**config.mk**
```make
export PLATFORM = ihp-sg13g2
export DESIGN_NAME = flash_op_seq
export DESIGN_NICKNAME = d
export VERILOG_FILES = /design/src/rtl/flash_op_seq.sv
export SDC_FILE = /design/constraint.sdc
export NUM_CORES = 1
export LEC_CHECK = 0
export ABC_AREA = 1
export BUFFER_PORTS_ARGS = -buffer_cell sg13g2_buf_4
export CORE_ASPECT_RATIO = 2
export CORE_MARGIN = 22
export CORE_UTILIZATION = 30
export CTS_BUF_LIST = sg13g2_buf_8
export DETAILED_ROUTE_END_ITERATION = 16
export GPL_TIMING_DRIVEN = 0
export PLACE_DENSITY = 0.54
export SYNTH_ARGS = -nofsm -noshare
export SYNTH_HDL_FRONTEND = slang
export SYNTH_SLANG_ARGS = --single-unit
```
**constraint.sdc**
```tcl
create_clock -name wr_clk -period 1.7 [get_ports wr_clk]
set_input_delay 0.17 -clock wr_clk [delete_from_list [all_inputs] [get_ports wr_clk]]
set_output_delay 0.17 -clock wr_clk [all_outputs]
set_load 0.05 [all_outputs]
```
**src/rtl/flash_op_seq.sv**
```systemverilog
// Flash operation sequencer: stages command/address/payload bytes into the
// serializer FIFO, then drives the SPI transaction controller, with WREN and WIP polling.
module flash_op_seq #(
    parameter int unsigned SSIZE    = 1,
    parameter logic [15:0] POLL_MAX = 16'hFFFF
) (
    input  logic        wr_clk,
    input  logic        wr_rst_n,
    input  logic        op_valid,
    output logic        op_ready,
    input  logic [1:0]  op_code,
    input  logic [23:0] op_addr,
    input  logic [8:0]  op_len,
    input  logic [7:0]  wd_data,
    input  logic        wd_vld,
    output logic        wd_rdy,
    output logic [7:0]  tx_data,
    output logic        tx_vld,
    input  logic        tx_rdy,
    input  logic [7:0]  rx_data,
    input  logic        rx_vld,
    output logic        request,
    output logic [2:0]  req_cmd,
    output logic [23:0] req_len,
    output logic [23:0] req_wr_len,
    input  logic        busy,
    input  logic        finish,
    output logic [7:0]  status_byte,
    output logic        op_done,
    output logic        op_err
);

    localparam int unsigned SH = (SSIZE == 4) ? 2 : (SSIZE == 2) ? 1 : 0;

    localparam logic [1:0] OP_READ = 2'b00;
    localparam logic [1:0] OP_PP   = 2'b01;
    localparam logic [1:0] OP_SE   = 2'b10;
    localparam logic [1:0] OP_RDSR = 2'b11;

    localparam logic [2:0] CMD_WR = 3'b000;
    localparam logic [2:0] CMD_RD = 3'b010;

    typedef enum logic [3:0] {
        S_IDLE, S_WREN_LOAD, S_WREN_REQ, S_WREN_WAIT, S_HDR_LOAD, S_PAYLOAD,
        S_MAIN_REQ, S_MAIN_WAIT, S_POLL_LOAD, S_POLL_REQ, S_POLL_WAIT, S_DONE
    } state_t;

    state_t      state_q, state_d;
    logic [1:0]  code_q, code_d;
    logic [23:0] addr_q, addr_d;
    logic [8:0]  len_q, len_d;
    logic [1:0]  idx_q, idx_d;
    logic [8:0]  cnt_q, cnt_d;
    logic [15:0] poll_q, poll_d;
    logic        tx_vld_q, tx_vld_d;
    logic [7:0]  tx_data_q, tx_data_d;
    logic        op_ready_q, op_ready_d;
    logic        request_q, request_d;
    logic [2:0]  req_cmd_q, req_cmd_d;
    logic [23:0] req_len_q, req_len_d;
    logic [23:0] req_wr_len_q, req_wr_len_d;
    logic [7:0]  status_q, status_d;
    logic        op_done_q, op_done_d;
    logic        op_err_q, op_err_d;
    logic [7:0]  rx_st;
    logic [1:0]  hdr_last;

    // Byte count to SCK cycles on the configured lane width.
    function automatic logic [23:0] sck(input logic [9:0] nbytes);
        return 24'({nbytes, 3'b000} >> SH);
    endfunction

    function automatic logic [7:0] hdr_byte(input logic [1:0] code, input logic [23:0] addr,
                                            input logic [1:0] idx);
        logic [7:0] b;
        case (idx)
            2'd1:    b = addr[23:16];
            2'd2:    b = addr[15:8];
            2'd3:    b = addr[7:0];
            default: begin
                case (code)
                    OP_READ: b = 8'h03;
                    OP_PP:   b = 8'h02;
                    OP_SE:   b = 8'h20;
                    default: b = 8'h05;
                endcase
            end
        endcase
        return b;
    endfunction

    // Status seen this cycle: a byte arriving alongside finish must still count.
    assign rx_st    = rx_vld ? rx_data : status_q;
    assign hdr_last = (code_q == OP_RDSR) ? 2'd0 : 2'd3;

    always_comb begin
        state_d      = state_q;
        code_d       = code_q;
        addr_d       = addr_q;
        len_d        = len_q;
        idx_d        = idx_q;
        cnt_d        = cnt_q;
        poll_d       = poll_q;
        tx_vld_d     = tx_vld_q;
        tx_data_d    = tx_data_q;
        request_d    = 1'b0;
        req_cmd_d    = req_cmd_q;
        req_len_d    = req_len_q;
        req_wr_len_d = req_wr_len_q;
        status_d     = status_q;
        op_done_d    = 1'b0;
        op_err_d     = 1'b0;

        case (state_q)
            S_IDLE: begin
                if (op_valid && op_ready_q) begin
                    code_d  = op_code;
                    addr_d  = op_addr;
                    len_d   = (op_len == 9'd0) ? 9'd256 : op_len;
                    idx_d   = 2'd0;
                    cnt_d   = 9'd0;
                    poll_d  = 16'd0;
                    state_d = (op_code == OP_PP || op_code == OP_SE) ? S_WREN_LOAD : S_HDR_LOAD;
                end
            end
            S_WREN_LOAD: begin
                if (!tx_vld_q) begin
                    tx_vld_d  = 1'b1;
                    tx_data_d = 8'h06;
                end else if (tx_rdy) begin
                    tx_vld_d = 1'b0;
                    state_d  = S_WREN_REQ;
                end
            end
            S_WREN_REQ: begin
                if (!busy) begin
                    request_d    = 1'b1;
                    req_cmd_d    = CMD_WR;
                    req_len_d    = sck(10'd1);
                    req_wr_len_d = sck(10'd1);
                    state_d      = S_WREN_WAIT;
                end
            end
            S_WREN_WAIT: begin
                if (finish) state_d = S_HDR_LOAD;
            end
            S_HDR_LOAD: begin
                if (!tx_vld_q) begin
                    tx_vld_d  = 1'b1;
                    tx_data_d = hdr_byte(code_q, addr_q, idx_q);
                end else if (tx_rdy) begin
                    if (idx_q == hdr_last) begin
                        tx_vld_d = 1'b0;
                        state_d  = (code_q == OP_PP) ? S_PAYLOAD : S_MAIN_REQ;
                    end else begin
                        idx_d     = idx_q + 2'd1;
                        tx_data_d = hdr_byte(code_q, addr_q, idx_q + 2'd1);
                    end
                end
            end
            S_PAYLOAD: begin
                if (wd_vld && tx_rdy) begin
                    cnt_d = cnt_q + 9'd1;
                    if (cnt_q == len_q - 9'd1) state_d = S_MAIN_REQ;
                end
            end
            S_MAIN_REQ: begin
                if (!busy) begin
                    request_d = 1'b1;
                    state_d   = S_MAIN_WAIT;
                    case (code_q)
                        OP_READ: begin
                            req_cmd_d    = CMD_RD;
                            req_wr_len_d = sck(10'd4);
                            req_len_d    = sck(10'(len_q) + 10'd4);
                        end
                        OP_PP: begin
                            req_cmd_d    = CMD_WR;
                            req_wr_len_d = sck(10'(len_q) + 10'd4);
                            req_len_d    = sck(10'(len_q) + 10'd4);
                        end
                        OP_SE: begin
                            req_cmd_d    = CMD_WR;
                            req_wr_len_d = sck(10'd4);
                            req_len_d    = sck(10'd4);
                        end
                        default: begin
                            req_cmd_d    = CMD_RD;
                            req_wr_len_d = sck(10'd1);
                            req_len_d    = sck(10'd2);
                        end
                    endcase
                end
            end
            S_MAIN_WAIT: begin
                if (rx_vld && code_q == OP_RDSR) status_d = rx_data;
                if (finish) begin
                    if (code_q == OP_READ || code_q == OP_RDSR) begin
                        op_done_d = 1'b1;
                        state_d   = S_DONE;
                    end else begin
                        state_d = S_POLL_LOAD;
                    end
                end
            end
            S_POLL_LOAD: begin
                if (!tx_vld_q) begin
                    tx_vld_d  = 1'b1;
                    tx_data_d = 8'h05;
                end else if (tx_rdy) begin
                    tx_vld_d = 1'b0;
                    state_d  = S_POLL_REQ;
                end
            end
            S_POLL_REQ: begin
                if (!busy) begin
                    request_d    = 1'b1;
                    req_cmd_d    = CMD_RD;
                    req_wr_len_d = sck(10'd1);
                    req_len_d    = sck(10'd2);
                    state_d      = S_POLL_WAIT;
                end
            end
            S_POLL_WAIT: begin
                status_d = rx_st;
                if (finish) begin
                    if (!rx_st[0]) begin
                        op_done_d = 1'b1;
                        state_d   = S_DONE;
                    end else if (poll_q == 16'(POLL_MAX - 16'd1)) begin
                        op_done_d = 1'b1;
                        op_err_d  = 1'b1;
                        state_d   = S_DONE;
                    end else begin
                        poll_d  = poll_q + 16'd1;
                        state_d = S_POLL_LOAD;
                    end
                end
            end
            S_DONE:  state_d = S_IDLE;
            default: state_d = S_IDLE;
        endcase

        op_ready_d = (state_d == S_IDLE) && !busy;
    end

    always_ff @(posedge wr_clk or negedge wr_rst_n) begin
        if (!wr_rst_n) begin
            state_q      <= S_IDLE;
            code_q       <= 2'd0;
            addr_q       <= 24'd0;
            len_q        <= 9'd0;
            idx_q        <= 2'd0;
            cnt_q        <= 9'd0;
            poll_q       <= 16'd0;
            tx_vld_q     <= 1'b0;
            tx_data_q    <= 8'd0;
            op_ready_q   <= 1'b0;
            request_q    <= 1'b0;
            req_cmd_q    <= 3'd0;
            req_len_q    <= 24'd0;
            req_wr_len_q <= 24'd0;
            status_q     <= 8'd0;
            op_done_q    <= 1'b0;
            op_err_q     <= 1'b0;
        end else begin
            state_q      <= state_d;
            code_q       <= code_d;
            addr_q       <= addr_d;
            len_q        <= len_d;
            idx_q        <= idx_d;
            cnt_q        <= cnt_d;
            poll_q       <= poll_d;
            tx_vld_q     <= tx_vld_d;
            tx_data_q    <= tx_data_d;
            op_ready_q   <= op_ready_d;
            request_q    <= request_d;
            req_cmd_q    <= req_cmd_d;
            req_len_q    <= req_len_d;
            req_wr_len_q <= req_wr_len_d;
            status_q     <= status_d;
            op_done_q    <= op_done_d;
            op_err_q     <= op_err_d;
        end
    end

    // Payload bytes stream straight through from the write-data port.
    assign tx_vld      = (state_q == S_PAYLOAD) ? wd_vld  : tx_vld_q;
    assign tx_data     = (state_q == S_PAYLOAD) ? wd_data : tx_data_q;
    assign wd_rdy      = (state_q == S_PAYLOAD) && tx_rdy;
    assign op_ready    = op_ready_q;
    assign request     = request_q;
    assign req_cmd     = req_cmd_q;
    assign req_len     = req_len_q;
    assign req_wr_len  = req_wr_len_q;
    assign status_byte = status_q;
    assign op_done     = op_done_q;
    assign op_err      = op_err_q;

endmodule
```
**ihp-sg13g2_excerpts/config.mk**
```make
# From ihp-sg13g2/config.mk (excerpt)
# A value set with ?= is a default, which the design's own settings replace.
export DONT_USE_CELLS += \
sg13g2_lgcp_1 \
sg13g2_sighold \
sg13g2_slgcp_1 \
sg13g2_dfrbp_2
export IO_PLACER_V ?= Metal2
export IO_PLACER_H ?= Metal3
export CORE_MARGIN ?= 17.5
export PLACE_DENSITY ?= 0.65
export MIN_ROUTING_LAYER    ?= Metal2
export MAX_ROUTING_LAYER    ?= Metal5
```
**ihp-sg13g2_excerpts/tech.lef**
```lef
# From ihp-sg13g2/lef/sg13g2_tech.lef (excerpt)
LAYER Metal2
  TYPE ROUTING ;
  DIRECTION VERTICAL ;
  PITCH 0.48 ;
  WIDTH 0.20 ;
END Metal2
LAYER Metal3
  TYPE ROUTING ;
  DIRECTION HORIZONTAL ;
  PITCH 0.42 ;
  WIDTH 0.20 ;
END Metal3
LAYER Metal4
  TYPE ROUTING ;
  DIRECTION VERTICAL ;
  PITCH 0.48 ;
  WIDTH 0.20 ;
END Metal4
LAYER Metal5
  TYPE ROUTING ;
  DIRECTION HORIZONTAL ;
  PITCH 0.42 ;
  WIDTH 0.20 ;
END Metal5
# From ihp-sg13g2/lef/sg13g2_stdcell.lef (excerpt)
SITE CoreSite
  CLASS CORE ;
  SIZE 0.48 BY 3.78 ;
END CoreSite
```
**ihp-sg13g2_excerpts/setRC.tcl**
```tcl
# From ihp-sg13g2/setRC.tcl (excerpt)
# kohm/um and pF/um, for estimates until the routed wires are extracted.
set_layer_rc -layer Metal2 -resistance 2.53519E-03 -capacitance 1.69121E-04
set_layer_rc -layer Metal3 -resistance 1.54329E-03 -capacitance 1.82832E-04
set_layer_rc -layer Metal4 -resistance 6.31424E-04 -capacitance 1.66454E-04
set_layer_rc -layer Metal5 -resistance 6.84051E-04 -capacitance 8.57431E-05
set_wire_rc -signal -resistance 2.07259E-03 -capacitance 1.73072E-04
set_wire_rc -clock -resistance 2.48603E-03 -capacitance 1.44812E-04
```
**ihp-sg13g2_excerpts/cells.lib**
```liberty
/* Parts of the Liberty data used for synthesis and timing (excerpt, values as in the source).
   Cells: for some kinds of gate, the type with the most total area after synthesis of run 1. Some
   cells of the worst setup path after synthesis of run 1 are included. Delay tables are given for
   some arcs of that path. Further tables are examples, with their first few index points only.
   Other cells, attributes and tables are omitted. */
/* ihp-sg13g2/lib/sg13g2_stdcell_typ_1p20V_25C.lib */
library (sg13g2_stdcell_typ_1p20V_25C) {
  delay_model : table_lookup;
  capacitive_load_unit (1,pf);
  leakage_power_unit : "1pW";
  time_unit : "1ns";
  voltage_unit : "1V";
  nom_temperature : 25;
  nom_voltage : 1.2;
  operating_conditions (sg13g2_stdcell_typ_1p20V_25C) {
    process : 1;
    temperature : 25;
    voltage : 1.2;
  }
  power_lut_template (POWER_7x7ds1) {
    variable_1 : input_transition_time;
    variable_2 : total_output_net_capacitance;
  }
  lu_table_template (TIMING_DELAY_7x7ds1) {
    variable_1 : input_net_transition;
    variable_2 : total_output_net_capacitance;
  }
  power_lut_template (passive_POWER_7x1ds1) {
    variable_1 : input_transition_time;
  }
  cell (sg13g2_dfrbpq_1) {
    area : 48.9888;
    cell_leakage_power : 510.516;
    pin (Q) {
      direction : "output";
      function : "IQ";
      timing () {
        related_pin : "CLK";
        timing_sense : non_unate;
        timing_type : rising_edge;
        cell_rise (TIMING_DELAY_7x7ds1) {
          index_1 ("0.0186, 0.0966, 0.174, 0.3294, 0.6408, 1.263, 2.5074");
          index_2 ("0.001, 0.0234, 0.039, 0.0648, 0.108, 0.18, 0.3");
          values ( \
            "0.156312, 0.221556, 0.264872, 0.336742, 0.456284, 0.655461, 0.98727", \
            "0.193883, 0.259702, 0.303134, 0.374646, 0.494267, 0.693571, 1.02603", \
            "0.219552, 0.28525, 0.328671, 0.400172, 0.519756, 0.718981, 1.05283", \
            "0.258003, 0.323679, 0.367198, 0.438686, 0.558207, 0.75734, 1.0894", \
            "0.313349, 0.378983, 0.422406, 0.494019, 0.613563, 0.812697, 1.14462", \
            "0.389671, 0.455303, 0.498808, 0.570266, 0.689911, 0.889149, 1.22102", \
            "0.492522, 0.55849, 0.601935, 0.673454, 0.793027, 0.992345, 1.32417" \
          );
        }
      }
    }
    pin (CLK) {
      direction : "input";
      capacitance : 0.00276968;
      internal_power () {
        rise_power (passive_POWER_7x1ds1) {
          index_1 ("0.0186, 0.0966, 0.174");
          values ( \
            "0.0110468, 0.0106605, 0.0106869" \
          );
        }
      }
    }
    pin (D) {
      direction : "input";
      capacitance : 0.00141962;
    }
    pin (RESET_B) {
      direction : "input";
      capacitance : 0.00508666;
    }
    ff (IQ,IQN) {
      clear : "RESET_B'";
      clocked_on : "CLK";
      next_state : "D";
    }
  }
  cell (sg13g2_inv_1) {
    area : 5.4432;
    cell_leakage_power : 63.0032;
    pin (Y) {
      direction : "output";
      function : "!(A)";
    }
    pin (A) {
      direction : "input";
      capacitance : 0.00286745;
    }
  }
  cell (sg13g2_inv_2) {
    area : 7.2576;
    pin (Y) {
      direction : "output";
      function : "!(A)";
      timing () {
        related_pin : "A";
        timing_sense : negative_unate;
        timing_type : combinational;
        cell_fall (TIMING_DELAY_7x7ds1) {
          index_1 ("0.0186, 0.0966, 0.174, 0.3294, 0.6408, 1.263, 2.5074");
          index_2 ("0.001, 0.0468, 0.078, 0.1296, 0.216, 0.36, 0.6");
          values ( \
            "0.0173028, 0.0716669, 0.106156, 0.163123, 0.258475, 0.417396, 0.68226", \
            "0.0342181, 0.117249, 0.15504, 0.213225, 0.308645, 0.46743, 0.732307", \
            "0.0429622, 0.15119, 0.195612, 0.259395, 0.357625, 0.516723, 0.781222", \
            "0.0539328, 0.201876, 0.259013, 0.336465, 0.4471, 0.613105, 0.878538", \
            "0.0687964, 0.27678, 0.354385, 0.456963, 0.594909, 0.787725, 1.07158", \
            "0.0883517, 0.380479, 0.491683, 0.632519, 0.819937, 1.06572, 1.40555", \
            "0.113438, 0.515765, 0.676644, 0.88139, 1.14059, 1.48104, 1.92428" \
          );
        }
      }
    }
    pin (A) {
      direction : "input";
      capacitance : 0.00567488;
    }
  }
  cell (sg13g2_nand2_1) {
    area : 7.2576;
    cell_leakage_power : 81.2456;
    pin (Y) {
      direction : "output";
      function : "!(A*B)";
      internal_power () {
        related_pin : "B";
        rise_power (POWER_7x7ds1) {
          index_1 ("0.0186, 0.0966, 0.174");
          index_2 ("0.001, 0.0234");
          values ( \
            "0.00191815, 0.00206323", \
            "0.00176814, 0.00192937", \
            "0.00188254, 0.00186873" \
          );
        }
      }
    }
    pin (A) {
      direction : "input";
      capacitance : 0.00288593;
    }
    pin (B) {
      direction : "input";
      capacitance : 0.00297812;
    }
  }
  cell (sg13g2_o21ai_1) {
    area : 9.072;
    cell_leakage_power : 126.64;
    pin (Y) {
      direction : "output";
      function : "!((A1+A2)*B1)";
      timing () {
        related_pin : "A2";
        timing_sense : negative_unate;
        timing_type : combinational;
        cell_fall (TIMING_DELAY_7x7ds1) {
          index_1 ("0.0186, 0.0966, 0.174, 0.3294, 0.6408, 1.263, 2.5074");
          index_2 ("0.001, 0.0234, 0.039, 0.0648, 0.108, 0.18, 0.3");
          values ( \
            "0.0393224, 0.133673, 0.19786, 0.304057, 0.481726, 0.777599, 1.27088", \
            "0.0625656, 0.168741, 0.233757, 0.340186, 0.518086, 0.81456, 1.30742", \
            "0.0752713, 0.197652, 0.26575, 0.373535, 0.551716, 0.848064, 1.34173", \
            "0.0903018, 0.244209, 0.320506, 0.435625, 0.617644, 0.914489, 1.40805", \
            "0.105905, 0.314431, 0.408094, 0.540585, 0.739224, 1.04678, 1.54334", \
            "0.119384, 0.412472, 0.536391, 0.703169, 0.938571, 1.28172, 1.80436", \
            "0.127418, 0.532428, 0.707497, 0.935265, 1.23622, 1.65535, 2.25106" \
          );
        }
      }
    }
    pin (A1) {
      direction : "input";
      capacitance : 0.00337155;
    }
    pin (A2) {
      direction : "input";
      capacitance : 0.0033406;
    }
    pin (B1) {
      direction : "input";
      capacitance : 0.00320963;
    }
  }
}
```
* Yosys cells after proc, flatten, opt, wreduce, memory -nomap -nowiden
Cells that the tools add are included.
Widths: inputs -> output; s select.
** Word-level totals
- Output and inout port bits :: 73
- Bits of input ports :: 59
- Register bits :: 138
- Word-level logic and storage cells :: 181
** Operators by class
- Reductions and logical operators :: 35
- Add/sub/neg operators :: 5
- Equality and inequality tests :: 42
- Muxes and demuxes :: 81
** Operator list (number)
- $mux 24 :: 4
- $pmux 24 s3 :: 1
- $pmux 8 s3 :: 3
- $mux 16 :: 4
- $mux 4 :: 16
- $mux 8 :: 8
- $pmux 13 s2 :: 2
- $pmux 24 s2 :: 1
- $pmux 4 s11 :: 1
- $ne 2x2->1 const B :: 16
- $pmux 16 s2 :: 1
- $mux 9 :: 3
- $mux 2 :: 10
- $pmux 6 s3 :: 1
- $pmux 9 s2 :: 1
- $add 16x1->16 const B :: 1
- $eq 16x16->1 const B :: 1
- $eq 4x3->1 const B :: 4
- $mux 1 :: 16
- $pmux 8 s2 :: 1
- $reduce_and 5->1 :: 3
- $eq 2x2->1 const B :: 7
- $eq 4x4->1 const B :: 3
- $mux 3 :: 4
- other kinds (26) :: 51

* Depth between registers and ports, before layout
Gate-level depths: netlist of run 1.
- Depth in word-level cells :: 9
- Depth in mapped cells :: 14

* Least setup slack after synthesis of run 1
No wires, ideal clock.
- Kind :: reg2out
- Start point :: reg state_q[0]
- End point :: out tx_data[0]
- Data arrival time :: 1169 ps
- Data required time :: 1530 ps
- Cell stages (with the launch flop) :: 8
- Slack :: 361 ps
- Path buffers :: 3
- Cells stage by stage :: dfrbpq_1 buf_2 inv_2 nor2_2 nor2b_2 buf_1 buf_1 o21ai_1
** Between the ends
- Word-level cells in the longest chain between the ends :: 2
** Ends and longest elaborated chain
- start: declaration :: line 48 : state_t state_q, state_d;
- start signal: assignment :: line 267 : state_q <= state_d;
- $eq 4x3->1 :: line 289 : assign tx_data = (state_q == S_PAYLOAD) ? wd_data : tx_data_q;
- $mux 8 :: line 289
- end: declaration :: line 17 : output logic [7:0] tx_data,
Every way passes these cells.

* Worst setup path after layout of run 1
- Start point :: reg state_q[3]
- End point :: reg poll_q[15]
** Between the ends
- Word-level cells in the longest chain between the ends :: 3
- Elaborated cells between the ends (all ways) :: 9
** Ends and longest elaborated chain
- $eq 4x4->1 or $logic_not 4->1 (tied branches) :: line 114 : case (state_q)
- $ne 2x2->1 (no line) or $reduce_bool 2->1 (tied branches)
- $reduce_and 5->1 (no line)
- end signal: assignment :: line 273 : poll_q <= poll_d;
- end: declaration :: line 54 : logic [15:0] poll_q, poll_d;
Parallel ways exist; a longest one is shown, timed or not.
A chain may end at the register's enable or synchronous reset.

* Cells and area after synthesis of run 1, for the excerpt's cell types
** Cells by type
- dfrbpq_1 :: number 108, area 5290.8 um2
- nand2_1 :: number 125, area 907.2 um2
- o21ai_1 :: number 69, area 626.0 um2
- inv_1 :: number 99, area 538.9 um2
- inv_2 :: number 4, area 29.0 um2
- types not in the excerpt (25) :: number 321, area 3194.1 um2
- total :: number 726, area 10586.0 um2

* Slew, load and delay along the worst setup path after synthesis of run 1
No wires, ideal clock.
** Launch
- Kind :: reg2out
- Clock arrival at the launching flip-flop :: 0.0000 ns
** Arcs
- dfrbpq_1 :: pins CLK->Q, edge in and out rise->rise, input slew 0.0000 ns, fanout 1, load 0.0027 pF, cell delay 0.1522 ns, output arrival 0.1522 ns
- buf_2 :: pins A->X, edge in and out rise->rise, input slew 0.0235 ns, fanout 6, load 0.0262 pF, cell delay 0.0971 ns, output arrival 0.2492 ns
- inv_2 :: pins A->Y, edge in and out rise->fall, input slew 0.0641 ns, fanout 3, load 0.0113 pF, cell delay 0.0431 ns, output arrival 0.2924 ns
- nor2_2 :: pins B->Y, edge in and out fall->rise, input slew 0.0310 ns, fanout 5, load 0.0150 pF, cell delay 0.0783 ns, output arrival 0.3707 ns
- nor2b_2 :: pins B_N->Y, edge in and out rise->rise, input slew 0.0825 ns, fanout 5, load 0.0144 pF, cell delay 0.1494 ns, output arrival 0.5201 ns
- buf_1 :: pins A->X, edge in and out rise->rise, input slew 0.0836 ns, fanout 10, load 0.0288 pF, cell delay 0.1588 ns, output arrival 0.6789 ns
- buf_1 :: pins A->X, edge in and out rise->rise, input slew 0.1258 ns, fanout 10, load 0.0347 pF, cell delay 0.1889 ns, output arrival 0.8678 ns
- o21ai_1 :: pins A2->Y, edge in and out rise->fall, input slew 0.1496 ns, fanout 1, load 0.0500 pF, cell delay 0.3014 ns, output arrival 1.1692 ns
** End of the path
- Data arrival time :: 1.1692 ns
- Data required time :: 1.5300 ns
- Slack :: 0.3608 ns

==> results of run 1 <==
cell families after synthesis:
family | share of synthesized area
mux | 0.0480
flops | 0.500
simple gates | 0.211
xor+xnor | 0.0110
compound gates | 0.135
buf+inv | 0.0953
other cells | 0.000686
timing repair:
action | in CTS | in global routing
gates resized for setup | 18 | 13
setup endpoints to repair | 69 | 57
pin swaps | 3 | 3
setup buffers | 6 | 5
hold buffers | 0 | 0
endpoints found under the hold margin | 0 | 0
worst paths after layout:
kind | start | to | slack [ns] | cells after the start
setup reg to reg | state_q[3] | poll_q[15] | 0.11 | 14
setup / recovery | state_q[3] | poll_q[15] | 0.11 | 14
max in group asynchronous | wr_rst_n | req_len[12] | 0.69 | 5
hold reg to reg | req_wr_len[8] | req_wr_len[8] | 0.29 | 2
min in group asynchronous | wr_rst_n | req_len[6] | 0.43 | 3
hold / removal | op_addr[6] | addr_q[6] | 0.1 | 3
cell usage in the layout (no fill, tap or decap), types with 10 or more instances in the layout:
master | synthesis | routed
dfrbpq_1 | 108 | 107
nand3_1 | 38 | 38
a21oi_1 | 42 | 42
inv_1 | 99 | 102
buf_1 | 49 | 88
nor2_1 | 59 | 57
a22oi_1 | 27 | 27
buf_4 | 1 | 108
mux2_1 | 28 | 28
nor3_1 | 15 | 14
nor2_2 | 8 | 10
nand2_1 | 125 | 122
buf_8 | 0 | 21
o21ai_1 | 69 | 69
tielo | 1 | 30
Yosys cell counts (all sizes together):
master	number
nor4	4
nand4	8
nand3	38
nor3	19
and2	2
inv	107
mux2	28
xor2	3
tielo	1
a21o	3
xnor2	5
nor2	67
a22oi	27
nand3b	1
o21ai	69
a221oi	6
nand2	128
a21oi	42
nor2b	4
nand2b	3
buf	53
dfrbpq	108
through the flow:
step                instance area, sq um  hold WS, ns  cells
floorplan                          10800        0.264    755
global placement                   12200        0.283    855
detailed placement                 12600        0.284    897
CTS                                13100       0.0783    924
global route                       13200       0.0719    929
finish                             13200       0.0976    929
metal layers:
metal | wire [um] | vias up
Metal1 | - | 2820
Metal2 | 15000 | 2444
Metal3 | 11200 | 141
Metal4 | 1050 | 2
Metal5 | 8 | -
worst register-to-register path, stage delays in order, from the launching register on:
cell and delay [ns]:
dfrbpq_1 0.26, inv_4 0.05, nor2_2 0.12, inv_2 0.07
nor3_2 0.19, inv_4 0.08, nor2_2 0.08, inv_2 0.05
nand2_2 0.04, nand2_2 0.15, inv_4 0.06, buf_2 0.14
o21ai_1 0.10, nand2_1 0.05, nand2_1 0.05
sequential cells by signal, indices dropped and copies added (netlist names), 4 cells and up:
name / count
cnt_q: 9
len_q: 9
req_wr_len: 10
poll_q: 16
addr_q: 24
tx_data_q: 8
req_len: 10
state_q: 4
status_byte: 8
final cells by class:
class                   instances  area (sq um)
multi-input cells             457          4310
fillers                      2293         21800
clock buffers                  17           401
inverters                     107           613
clock inverters                 4          21.8
repair buffers                153          1930
tie cells                      30           218
flip-flops and latches        108          5290
plain buffers                  53           428
where the power goes:
group | switching (W) | internal (W)
Clock | 0.000626 | 0.000737
Combinational | 0.00249 | 0.00148
Sequential | 0.000435 | 0.00487
==> impl_metrics.ini, run 1 <==
[floorplanning]
core_sq_mm = 0.0351
horizontal_die_dimension_um = 177
placementRows = 70
initial_utilization = 0.302
die_h_um = 310
design.die.area_sq_mm = 0.0548
num_tap_cells = 0
design.portCount = 132

[worst_setup_path]
timing.critical_path.buf_inv = 6
critical_path.endpoint_type = register
maximum_cell_stage_delay_along_the_critical_path_ns = 0.26
critPathMostFrequentCell = inv_4
critical_path.slowest_cell = dfrbpq_1
timing.critical_path.arrival_ns = 1.71
worstSetupPathType = reg2reg
timing.critical_path.from_type = register
worst_ep_required_time_ns = 1.82
timing.critical_path.fanout_max = 8
crit_family = simple AND/OR/NAND/NOR gates
crit_chain = inv_4 -> nor2_2 -> inv_2 -> nor3_2 -> inv_4 -> nor2_2 -> inv_2 -> nand2_2 -> nand2_2 -> inv_4 -> buf_2 -> o21ai_1 -> nand2_1 -> nand2_1

[global_route]
global_route.peak_usage_layer = Metal2
pin_count_of_the_biggest_net_entering_global_routing = 17
globalRoute.totalOverflow = 0
gr-usage-metal4 = 0.00130
grt_pass1_wl_mm = 39.9
grtUsageTotal = 0.0672
metal2_usage = 0.181
grt_antenna_before_repair = 0
globalRoutemetal3Util = 0.0961
first_global_vias = 5376

[yosys]
synth_area_leader_cell = dfrbpq_1
netlist_instances = 726
syn-mean-instance-area_sq_um = 14.6
synth.top_cell.area_share = 0.500
ys_types = 30
synth_seq_area_share = 0.500
postSynthRegisterBits = 108
syn-cell-area_sq_mm = 0.0106
yosysWarningCount = 1
yosys-top-cells-area = dfrbpq_1 (50%), nand2_1 (8.6%), o21ai_1 (5.9%)

[layout]
layout-drive-gt1-share = 0.180
final_nets = 986
layout.core_utilization = 0.377
area_delta_synth_final_pct = 24.7
num_antenna_cells = 0

[clocking]
cts_tree = done
cts_max_level = 4
clock_path_buffers = 2
clock_sink_count = 108
cts_buffers = 17
clk_latency_ns = 0.23
clk_transition_reported_paths_ns = 0.04
cts_root_cell = buf_8

[detailed_routing]
routed_wire_length_per_instance_um = 29.3
ant_nets = 0
routed-via-count = 5407
post-route-drc-count = 0
viasPerCell = 5.82
drc_violation_total_after_the_first_tritonroute_iteration = 311
drt_pre_antenna_iters = 5
routed_wl_mm = 27.2

[place]
gp_routability_congestion = 0.558
dp_slack_ns = -0.245
detailed_place_hpwl_mm = 22.7
io_buffers = 100

[sta]
fin_crit_sh = 0.936
totalNegativeSetupSlack_ns = 0
fanout_violations = 1
max_freq_mhz = 629
timing.final.ws_setup_ns = 0.109
tightestPinTransition_ns = 0.319
slew_violations = 0
largest_clock_skew_in_the_final_design_ns = 0.00489
setup_viol = 0
fin_crit_ns = 1.59
max-slew-margin-rel = 0.873
timing_hold_violations_final = 0

[power_and_ir_drop]
power_leakage_nw = 1430
pwr_density_cell_mw_per_mm2 = 806
power.ir.vdd_worst_v = 0.00632
total_power_w = 0.0106

[job]
cap_violations = 0

[outcome]
failed_checks = max-fanout violations
run_status = complete, but fails checks

[worst_hold_path]
min-delay-path-class = in2reg
Power figures use the tool's default switching activity.
==> run 2: changes to the inputs <==
Settings changed: SETUP_SLACK_MARGIN from default to 0.2.
==> run 2 against run 1 <==
The flow still finishes with violations (max-fanout violations); cell count rose by 7.3%; sequential power barely moved; clock skew rose by 0.0028 ns; global-route usage barely moved; first-iteration DRC count rose by 7.1%; maximum frequency rose by 7.9%.
==> impl_metrics.ini, run 2 (synthesis results as in run 1) <==
[outcome]
run_status = complete, but fails checks
failed_checks = max-fanout violations

[floorplanning]
placementRows = 70
design.portCount = 132
num_tap_cells = 0
initial_utilization = 0.302
die_h_um = 310
horizontal_die_dimension_um = 177
design.die.area_sq_mm = 0.0548
core_sq_mm = 0.0351

[clocking]
clock_path_buffers = 2
clk_latency_ns = 0.24
cts_root_cell = buf_8
cts_max_level = 4
cts_buffers = 17
clock_sink_count = 108
cts_hold_repair.buffers = 0
clk_transition_reported_paths_ns = 0.03
cts_tree = done

[worst_setup_path]
timing.critical_path.fanout_max = 6
timing.rr.start = state_q[0]
r2r_end = op_ready
timing.critical_path.from_type = register
critical_path.slowest_cell = dfrbpq_1
critPathMostFrequentCell = buf_1
reg2reg_setup_slack_ns = 0.23
critical_path.endpoint_type = register
timing.critical_path.buf_inv = 8
worstSetupPathType = reg2reg
crit_chain = buf_8 -> inv_8 -> nor2_2 -> buf_2 -> buf_1 -> buf_1 -> buf_1 -> buf_1 -> buf_2 -> nand2_2 -> o21ai_1 -> nor2_2 -> nand4_1 -> a21oi_1 -> nand2_1 -> nor2_1
crit_family = buffers and inverters
worst_ep_required_time_ns = 1.82
worst-r2r-cell-count = 16
timing.critical_path.arrival_ns = 1.59
maximum_cell_stage_delay_along_the_critical_path_ns = 0.18

[sta]
timing.final.ws_setup_ns = 0.226
max-slew-margin-rel = 0.882
largest_clock_skew_in_the_final_design_ns = 0.00765
max_freq_mhz = 678
grt_setup_unrepaired = yes
totalNegativeSetupSlack_ns = 0
slew_violations = 0
finalHoldWorstSlack_ns = 0.0978
setup_viol = 0
fanout_violations = 1
timing_hold_violations_final = 0
fin_crit_ns = 1.47
fin_crit_sh = 0.867
tightestPinTransition_ns = 0.295

[global_route]
globalRoute.totalOverflow = 0
grt_antenna_before_repair = 0
first_global_vias = 5440
pin_count_of_the_biggest_net_entering_global_routing = 17
grtUsageTotal = 0.0676
grt_pass1_wl_mm = 40.2

[layout]
most_common_cell_after_layout_fill_and_taps_aside = buf_1
area_delta_synth_final_pct = 33.0
layout_top_registers = addr_q x24, poll_q x16
layout.cells.most_common_list = buf_1 (145), nand2_1 (110), buf_4 (103)
largest_register = addr_q
stdcell_count = 997
fillers = 2243
num_antenna_cells = 0
largest_register_ffs = 24
final_nets = 1054
layout-drive-gt1-share = 0.211

[worst_hold_path]
min-delay-path-class = in2reg
worst_hold_path.endpoint = addr_q[6]
worstHoldPathCells = 3
hold_path.startpoint = op_addr[6]

[detailed_routing]
drt_pre_antenna_iters = 5
routed-via-count = 5785
post-route-drc-count = 0
routed_wl_mm = 28.1
viasPerCell = 5.80
ant_nets = 0
drc_violation_total_after_the_first_tritonroute_iteration = 333
routed_wire_length_per_instance_um = 28.2

[place]
io_buffers = 100
dp.cells = 897
dp_slack_ns = -0.245
detailed_place_hpwl_mm = 22.7
gp_routability_congestion = 0.558

[power_and_ir_drop]
pwr_density_cell_mw_per_mm2 = 797
power.ir.vdd_worst_v = 0.00785
power_leakage_nw = 1390

[job]
cap_violations = 0
## run 2: changes by cell type in the layout (fill, tap and decap cells not counted), sizes merged
cell / change
buf: +68
## run 2: layer usage
| metal | up-vias | track usage | wire length [um] |
|---|---|---|---|
| Metal2 | 2639 | 0.183 | 15200 |
| Metal5 | - | 0 | 0 |
| Metal1 | 2960 | - | - |
| Metal3 | 186 | 0.0963 | 11400 |
| Metal4 | 0 | 0.000486 | 1440 |
## run 2: metrics by stage
stage	area (sq um)	util	total power, W
4_1_cts	13400	0.381	0.0108
3_3_place_gp	12200	0.349	0.00905
6_report	14100	0.402	0.0112
2_1_floorplan	10800	-	0.00773
5_1_grt	14100	0.402	0.0118
3_5_place_dp	12600	0.358	0.00920
## run 2: repair_timing
action                     in CTS  in global routing
setup endpoints to repair      98                 88
pin swaps                       6                 28
resized for setup              45                 50
setup buffers                  21                 58
## run 2: layout make-up
type / count / area, sq um / share of cell area
inverters: 107 / 633 / 0.0450
clock buffers: 17 / 401 / 0.0285
plain buffers: 53 / 486 / 0.0345
multi-input cells: 457 / 4410 / 0.313
clock inverters: 4 / 21.8 / 0.00155
flip-flops and latches: 108 / 5300 / 0.377
repair buffers: 221 / 2610 / 0.185
tie cells: 30 / 218 / 0.0155
## run 2: worst max-delay path by stage
| stage | start | to | slack, ns | cells past startpoint |
|---|---|---|---|---|
| 3_5_place_dp | state_q[3] | idx_q[0] | -0.25 | 12 |
| 6_report | state_q[0] | op_ready | 0.23 | 16 |
| 3_3_place_gp | state_q[3] | poll_q[7] | 0.03 | 12 |
| 4_1_cts | state_q[0] | tx_data[6] | 0.16 | 11 |
| 5_1_grt | state_q[0] | op_ready | 0.13 | 16 |
| 2_1_floorplan | state_q[0] | tx_data[0] | 0.36 | 7 |
## run 2: worst reg2reg max path, stage delays in order, from the launching register on
cell,delay [ns]
dfrbpq_1,0.18
buf_8,0.09
inv_8,0.03
nor2_2,0.03
buf_2,0.08
buf_1,0.06
buf_1,0.06
buf_1,0.06
buf_1,0.06
buf_2,0.07
nand2_2,0.04
o21ai_1,0.08
nor2_2,0.08
nand4_1,0.18
a21oi_1,0.10
nand2_1,0.07
nor2_1,0.05
## run 2: report_power, final
group	switching [W]	internal [W]	total [W]
logic	0.00267	0.00186	0.00453
registers	0.000444	0.00488	0.00533
clock network	0.000629	0.000737	0.00137
total	0.00374	0.00748	0.0112
==> run 3: changes to the inputs <==
Settings changed: ABC_AREA 1 to default.
==> run 3 against run 2 <==
The run still ends with max-fanout violations unresolved; critical path type unchanged; count of clock-buffer cells in the layout unchanged; die area increased by 1.7%; clock power about the same; non-clock buffer count decreased by 12; largest power group unchanged; sequential share of layout area decreased by 0.67 points; worst hold slack got worse by 0.0060 ns; sequential power decreased by 11%; area after synthesis increased by 2.1%; largest cell class unchanged; highest routed layer unchanged.
==> impl_metrics.ini, run 3 <==
[place]
gp_routability_congestion = 0.520
io_buffers = 99
dp_slack_ns = -0.457
placedInstanceArea_sq_mm = 0.0127
detailed_place_hpwl_mm = 21.2

[yosys]
main_combinational_cell_family_by_area_after_synthesis = simple AND/OR/NAND/NOR gates
synth.top_cell.area_share = 0.490
yosysWarningCount = 1
synthTopCellsByCount = dfrbpq_1 (108), mux2_1 (60), buf_1 (57)
yosys_most_used_dff = dfrbpq_1
synth-compound-area-share = 0.0849
xor_xnor_share_of_the_synthesized_area = 0.0470
synth_area_leader_cell = dfrbpq_1
yosys-top-cells-area = dfrbpq_1 (49%), mux2_1 (10%), o21ai_1 (4.4%)
postSynthRegisterBits = 108
post-synth-top-count-cell = dfrbpq_1
yosys-mux-area-fraction = 0.125
synth_seq_area_share = 0.490
netlist_instances = 622
syn-mean-instance-area_sq_um = 17.4
syn-cell-area_sq_mm = 0.0108
ys_types = 37
synthSimpleGateAreaFrac = 0.182

[worst_setup_path]
worst-r2r-cell-count = 13
startpoint = state_q[2]
worstSetupPathType = reg2reg
timing.critical_path.buf_inv = 7
timing.critical_path.fanout_max = 3
timing.critical_path.to = poll_q[5]
critical_path.endpoint_type = register
timing.critical_path.arrival_ns = 1.72
timing.rr.start = state_q[2]
timing.critical_path.from_type = register
critical_path_depth = 13
maximum_cell_stage_delay_along_the_critical_path_ns = 0.18
crit_chain = buf_8 -> buf_16 -> nor2_2 -> nand4_1 -> buf_4 -> buf_16 -> a221oi_1 -> buf_2 -> buf_8 -> nand3_1 -> buf_1 -> xnor2_1 -> nor2_1
crit_family = buffers and inverters
worst_ep_required_time_ns = 1.82
reg2reg_setup_slack_ns = 0.10
critical_path.slowest_cell = dfrbpq_1
r2r_end = poll_q[5]

[global_route]
first_global_vias = 5216
globalRoute.totalOverflow = 0
grtUsageTotal = 0.0662
pin_count_of_the_biggest_net_entering_global_routing = 17
grt_antenna_before_repair = 0
grt_pass1_wl_mm = 39.5

[sta]
slew_violations = 0
fin_crit_ns = 1.60
fanout_violations = 1
max-slew-margin-rel = 0.867
tightestPinTransition_ns = 0.333
grt_setup_unrepaired = yes
timing.final.ws_setup_ns = 0.102
timing_hold_violations_final = 0
largest_clock_skew_in_the_final_design_ns = 0.00535
setup_viol = 0
max_freq_mhz = 626
totalNegativeSetupSlack_ns = 0
fin_crit_sh = 0.940

[detailed_routing]
post-route-drc-count = 0
drc_violation_total_after_the_first_tritonroute_iteration = 252
drt_pre_antenna_iters = 4
detail_route.wirelength.metal2_mm = 14.9
metal4_length_mm = 1.45
routed-via-count = 5068
routed-wl-metal3_mm = 10.3
ant_nets = 0
top_layer_used = Metal4
viasPerCell = 5.88
routed_wire_length_per_instance_um = 30.9
routed_wl_mm = 26.6

[power_and_ir_drop]
total_power_w = 0.0103
p_comb_frac = 0.404
share_of_power_burned_in_registers = 0.464
pwr_density_cell_mw_per_mm2 = 717
netSwitchingFraction = 0.295
power_leakage_nw = 1420
clock_power_share = 0.133
power.ir.vdd_worst_v = 0.0109
switching_power_w = 0.00302
cell_internal_pwr_w = 0.00723

[clocking]
cts_max_level = 4
cts_hold_repair.buffers = 0
cts_buffers = 17
clock_sink_count = 108
clk_latency_ns = 0.24
cts_tree = done
clock_path_buffers = 2
clk_transition_reported_paths_ns = 0.03
cts_root_cell = buf_8

[layout]
layout.cells.most_common_list = dfrbpq_1 (107), buf_4 (106), buf_1 (103)
most_common_cell_after_layout_fill_and_taps_aside = dfrbpq_1
final_cell_area_sq_mm = 0.0143
final_nets = 919
num_antenna_cells = 0
area_delta_synth_final_pct = 32.4
largest_register = addr_q
layout-drive-gt1-share = 0.242
largest_register_ffs = 24
layout_top_registers = addr_q x24, poll_q x16

[floorplanning]
horizontal_die_dimension_um = 178
placementRows = 70
design.die.area_sq_mm = 0.0557
die_h_um = 312
core_sq_mm = 0.0354
num_tap_cells = 0
initial_utilization = 0.305
design.portCount = 132

[worst_hold_path]
min-delay-path-class = in2reg

[outcome]
run_status = complete, but fails checks
failed_checks = max-fanout violations

[job]
cap_violations = 0
## run 3: metrics by stage
step | hold slack [ns] | instances | utilization
after floorplan | 0.266 | 651 | -
after global placement | 0.277 | 750 | 0.351
after detailed placement | 0.283 | 791 | 0.360
after CTS | 0.0698 | 843 | 0.394
after global routing | 0.0456 | 862 | 0.404
final | 0.0918 | 862 | 0.404
## run 3: what timing repair did
item / CTS / global route
pin swaps: 19 / 16
setup buffers: 31 / 19
endpoints found under the hold margin: 0 / 0
gates cloned: 0 / 0
setup endpoints to repair: 101 / 93
resized for setup: 80 / 33
## run 3: cells by family after synthesis
group,Yosys count
AO/OA/AOI/OAI,93
XOR/XNOR,35
buffers and inverters,98
flip-flops,108
multiplexers,67
other,1
AND/OR/NAND/NOR,220
## run 3: worst min-delay path by stage
stage	startpoint	endpoint	depth (start not counted)
after floorplan	wr_rst_n	addr_q[0]	0
after global placement	req_wr_len[12]	req_wr_len[12]	2
after detailed placement	req_wr_len[12]	req_wr_len[12]	2
after CTS	op_code[0]	code_q[0]	3
after global routing	op_code[0]	code_q[0]	3
final	op_code[1]	code_q[1]	3
## run 3: power groups by stage
stage	logic (W)	registers (W)	clock network, W
after floorplan	0.00218	0.00497	0
final	0.00414	0.00476	0.00136
after CTS	0.00395	0.00477	0.00140
after global routing	0.00446	0.00482	0.00149
after global placement	0.00339	0.00479	0
after detailed placement	0.00349	0.00480	0
## run 3: cell type report
| cell class | instances | area [sq um] |
|---|---|---|
| timing repair buffer | 190 | 2630 |
| tie | 30 | 218 |
| clock inverter | 4 | 21.8 |
| sequential | 108 | 5290 |
| multi-input combinational | 415 | 4830 |
| buffer | 72 | 760 |
| clock buffer | 17 | 401 |
| inverter | 26 | 151 |
| fill | 2176 | 21100 |
## run 3: layer usage
layer,track usage,vias to the layer above
Metal5,0,-
Metal2,0.185,2282
Metal3,0.0892,126
Metal1,-,2660
Metal4,0.00112,0
## run 3: worst min-delay path: stages
cell	delay, ns
buf_4	0.06
nand2_1	0.03
o21ai_1	0.04
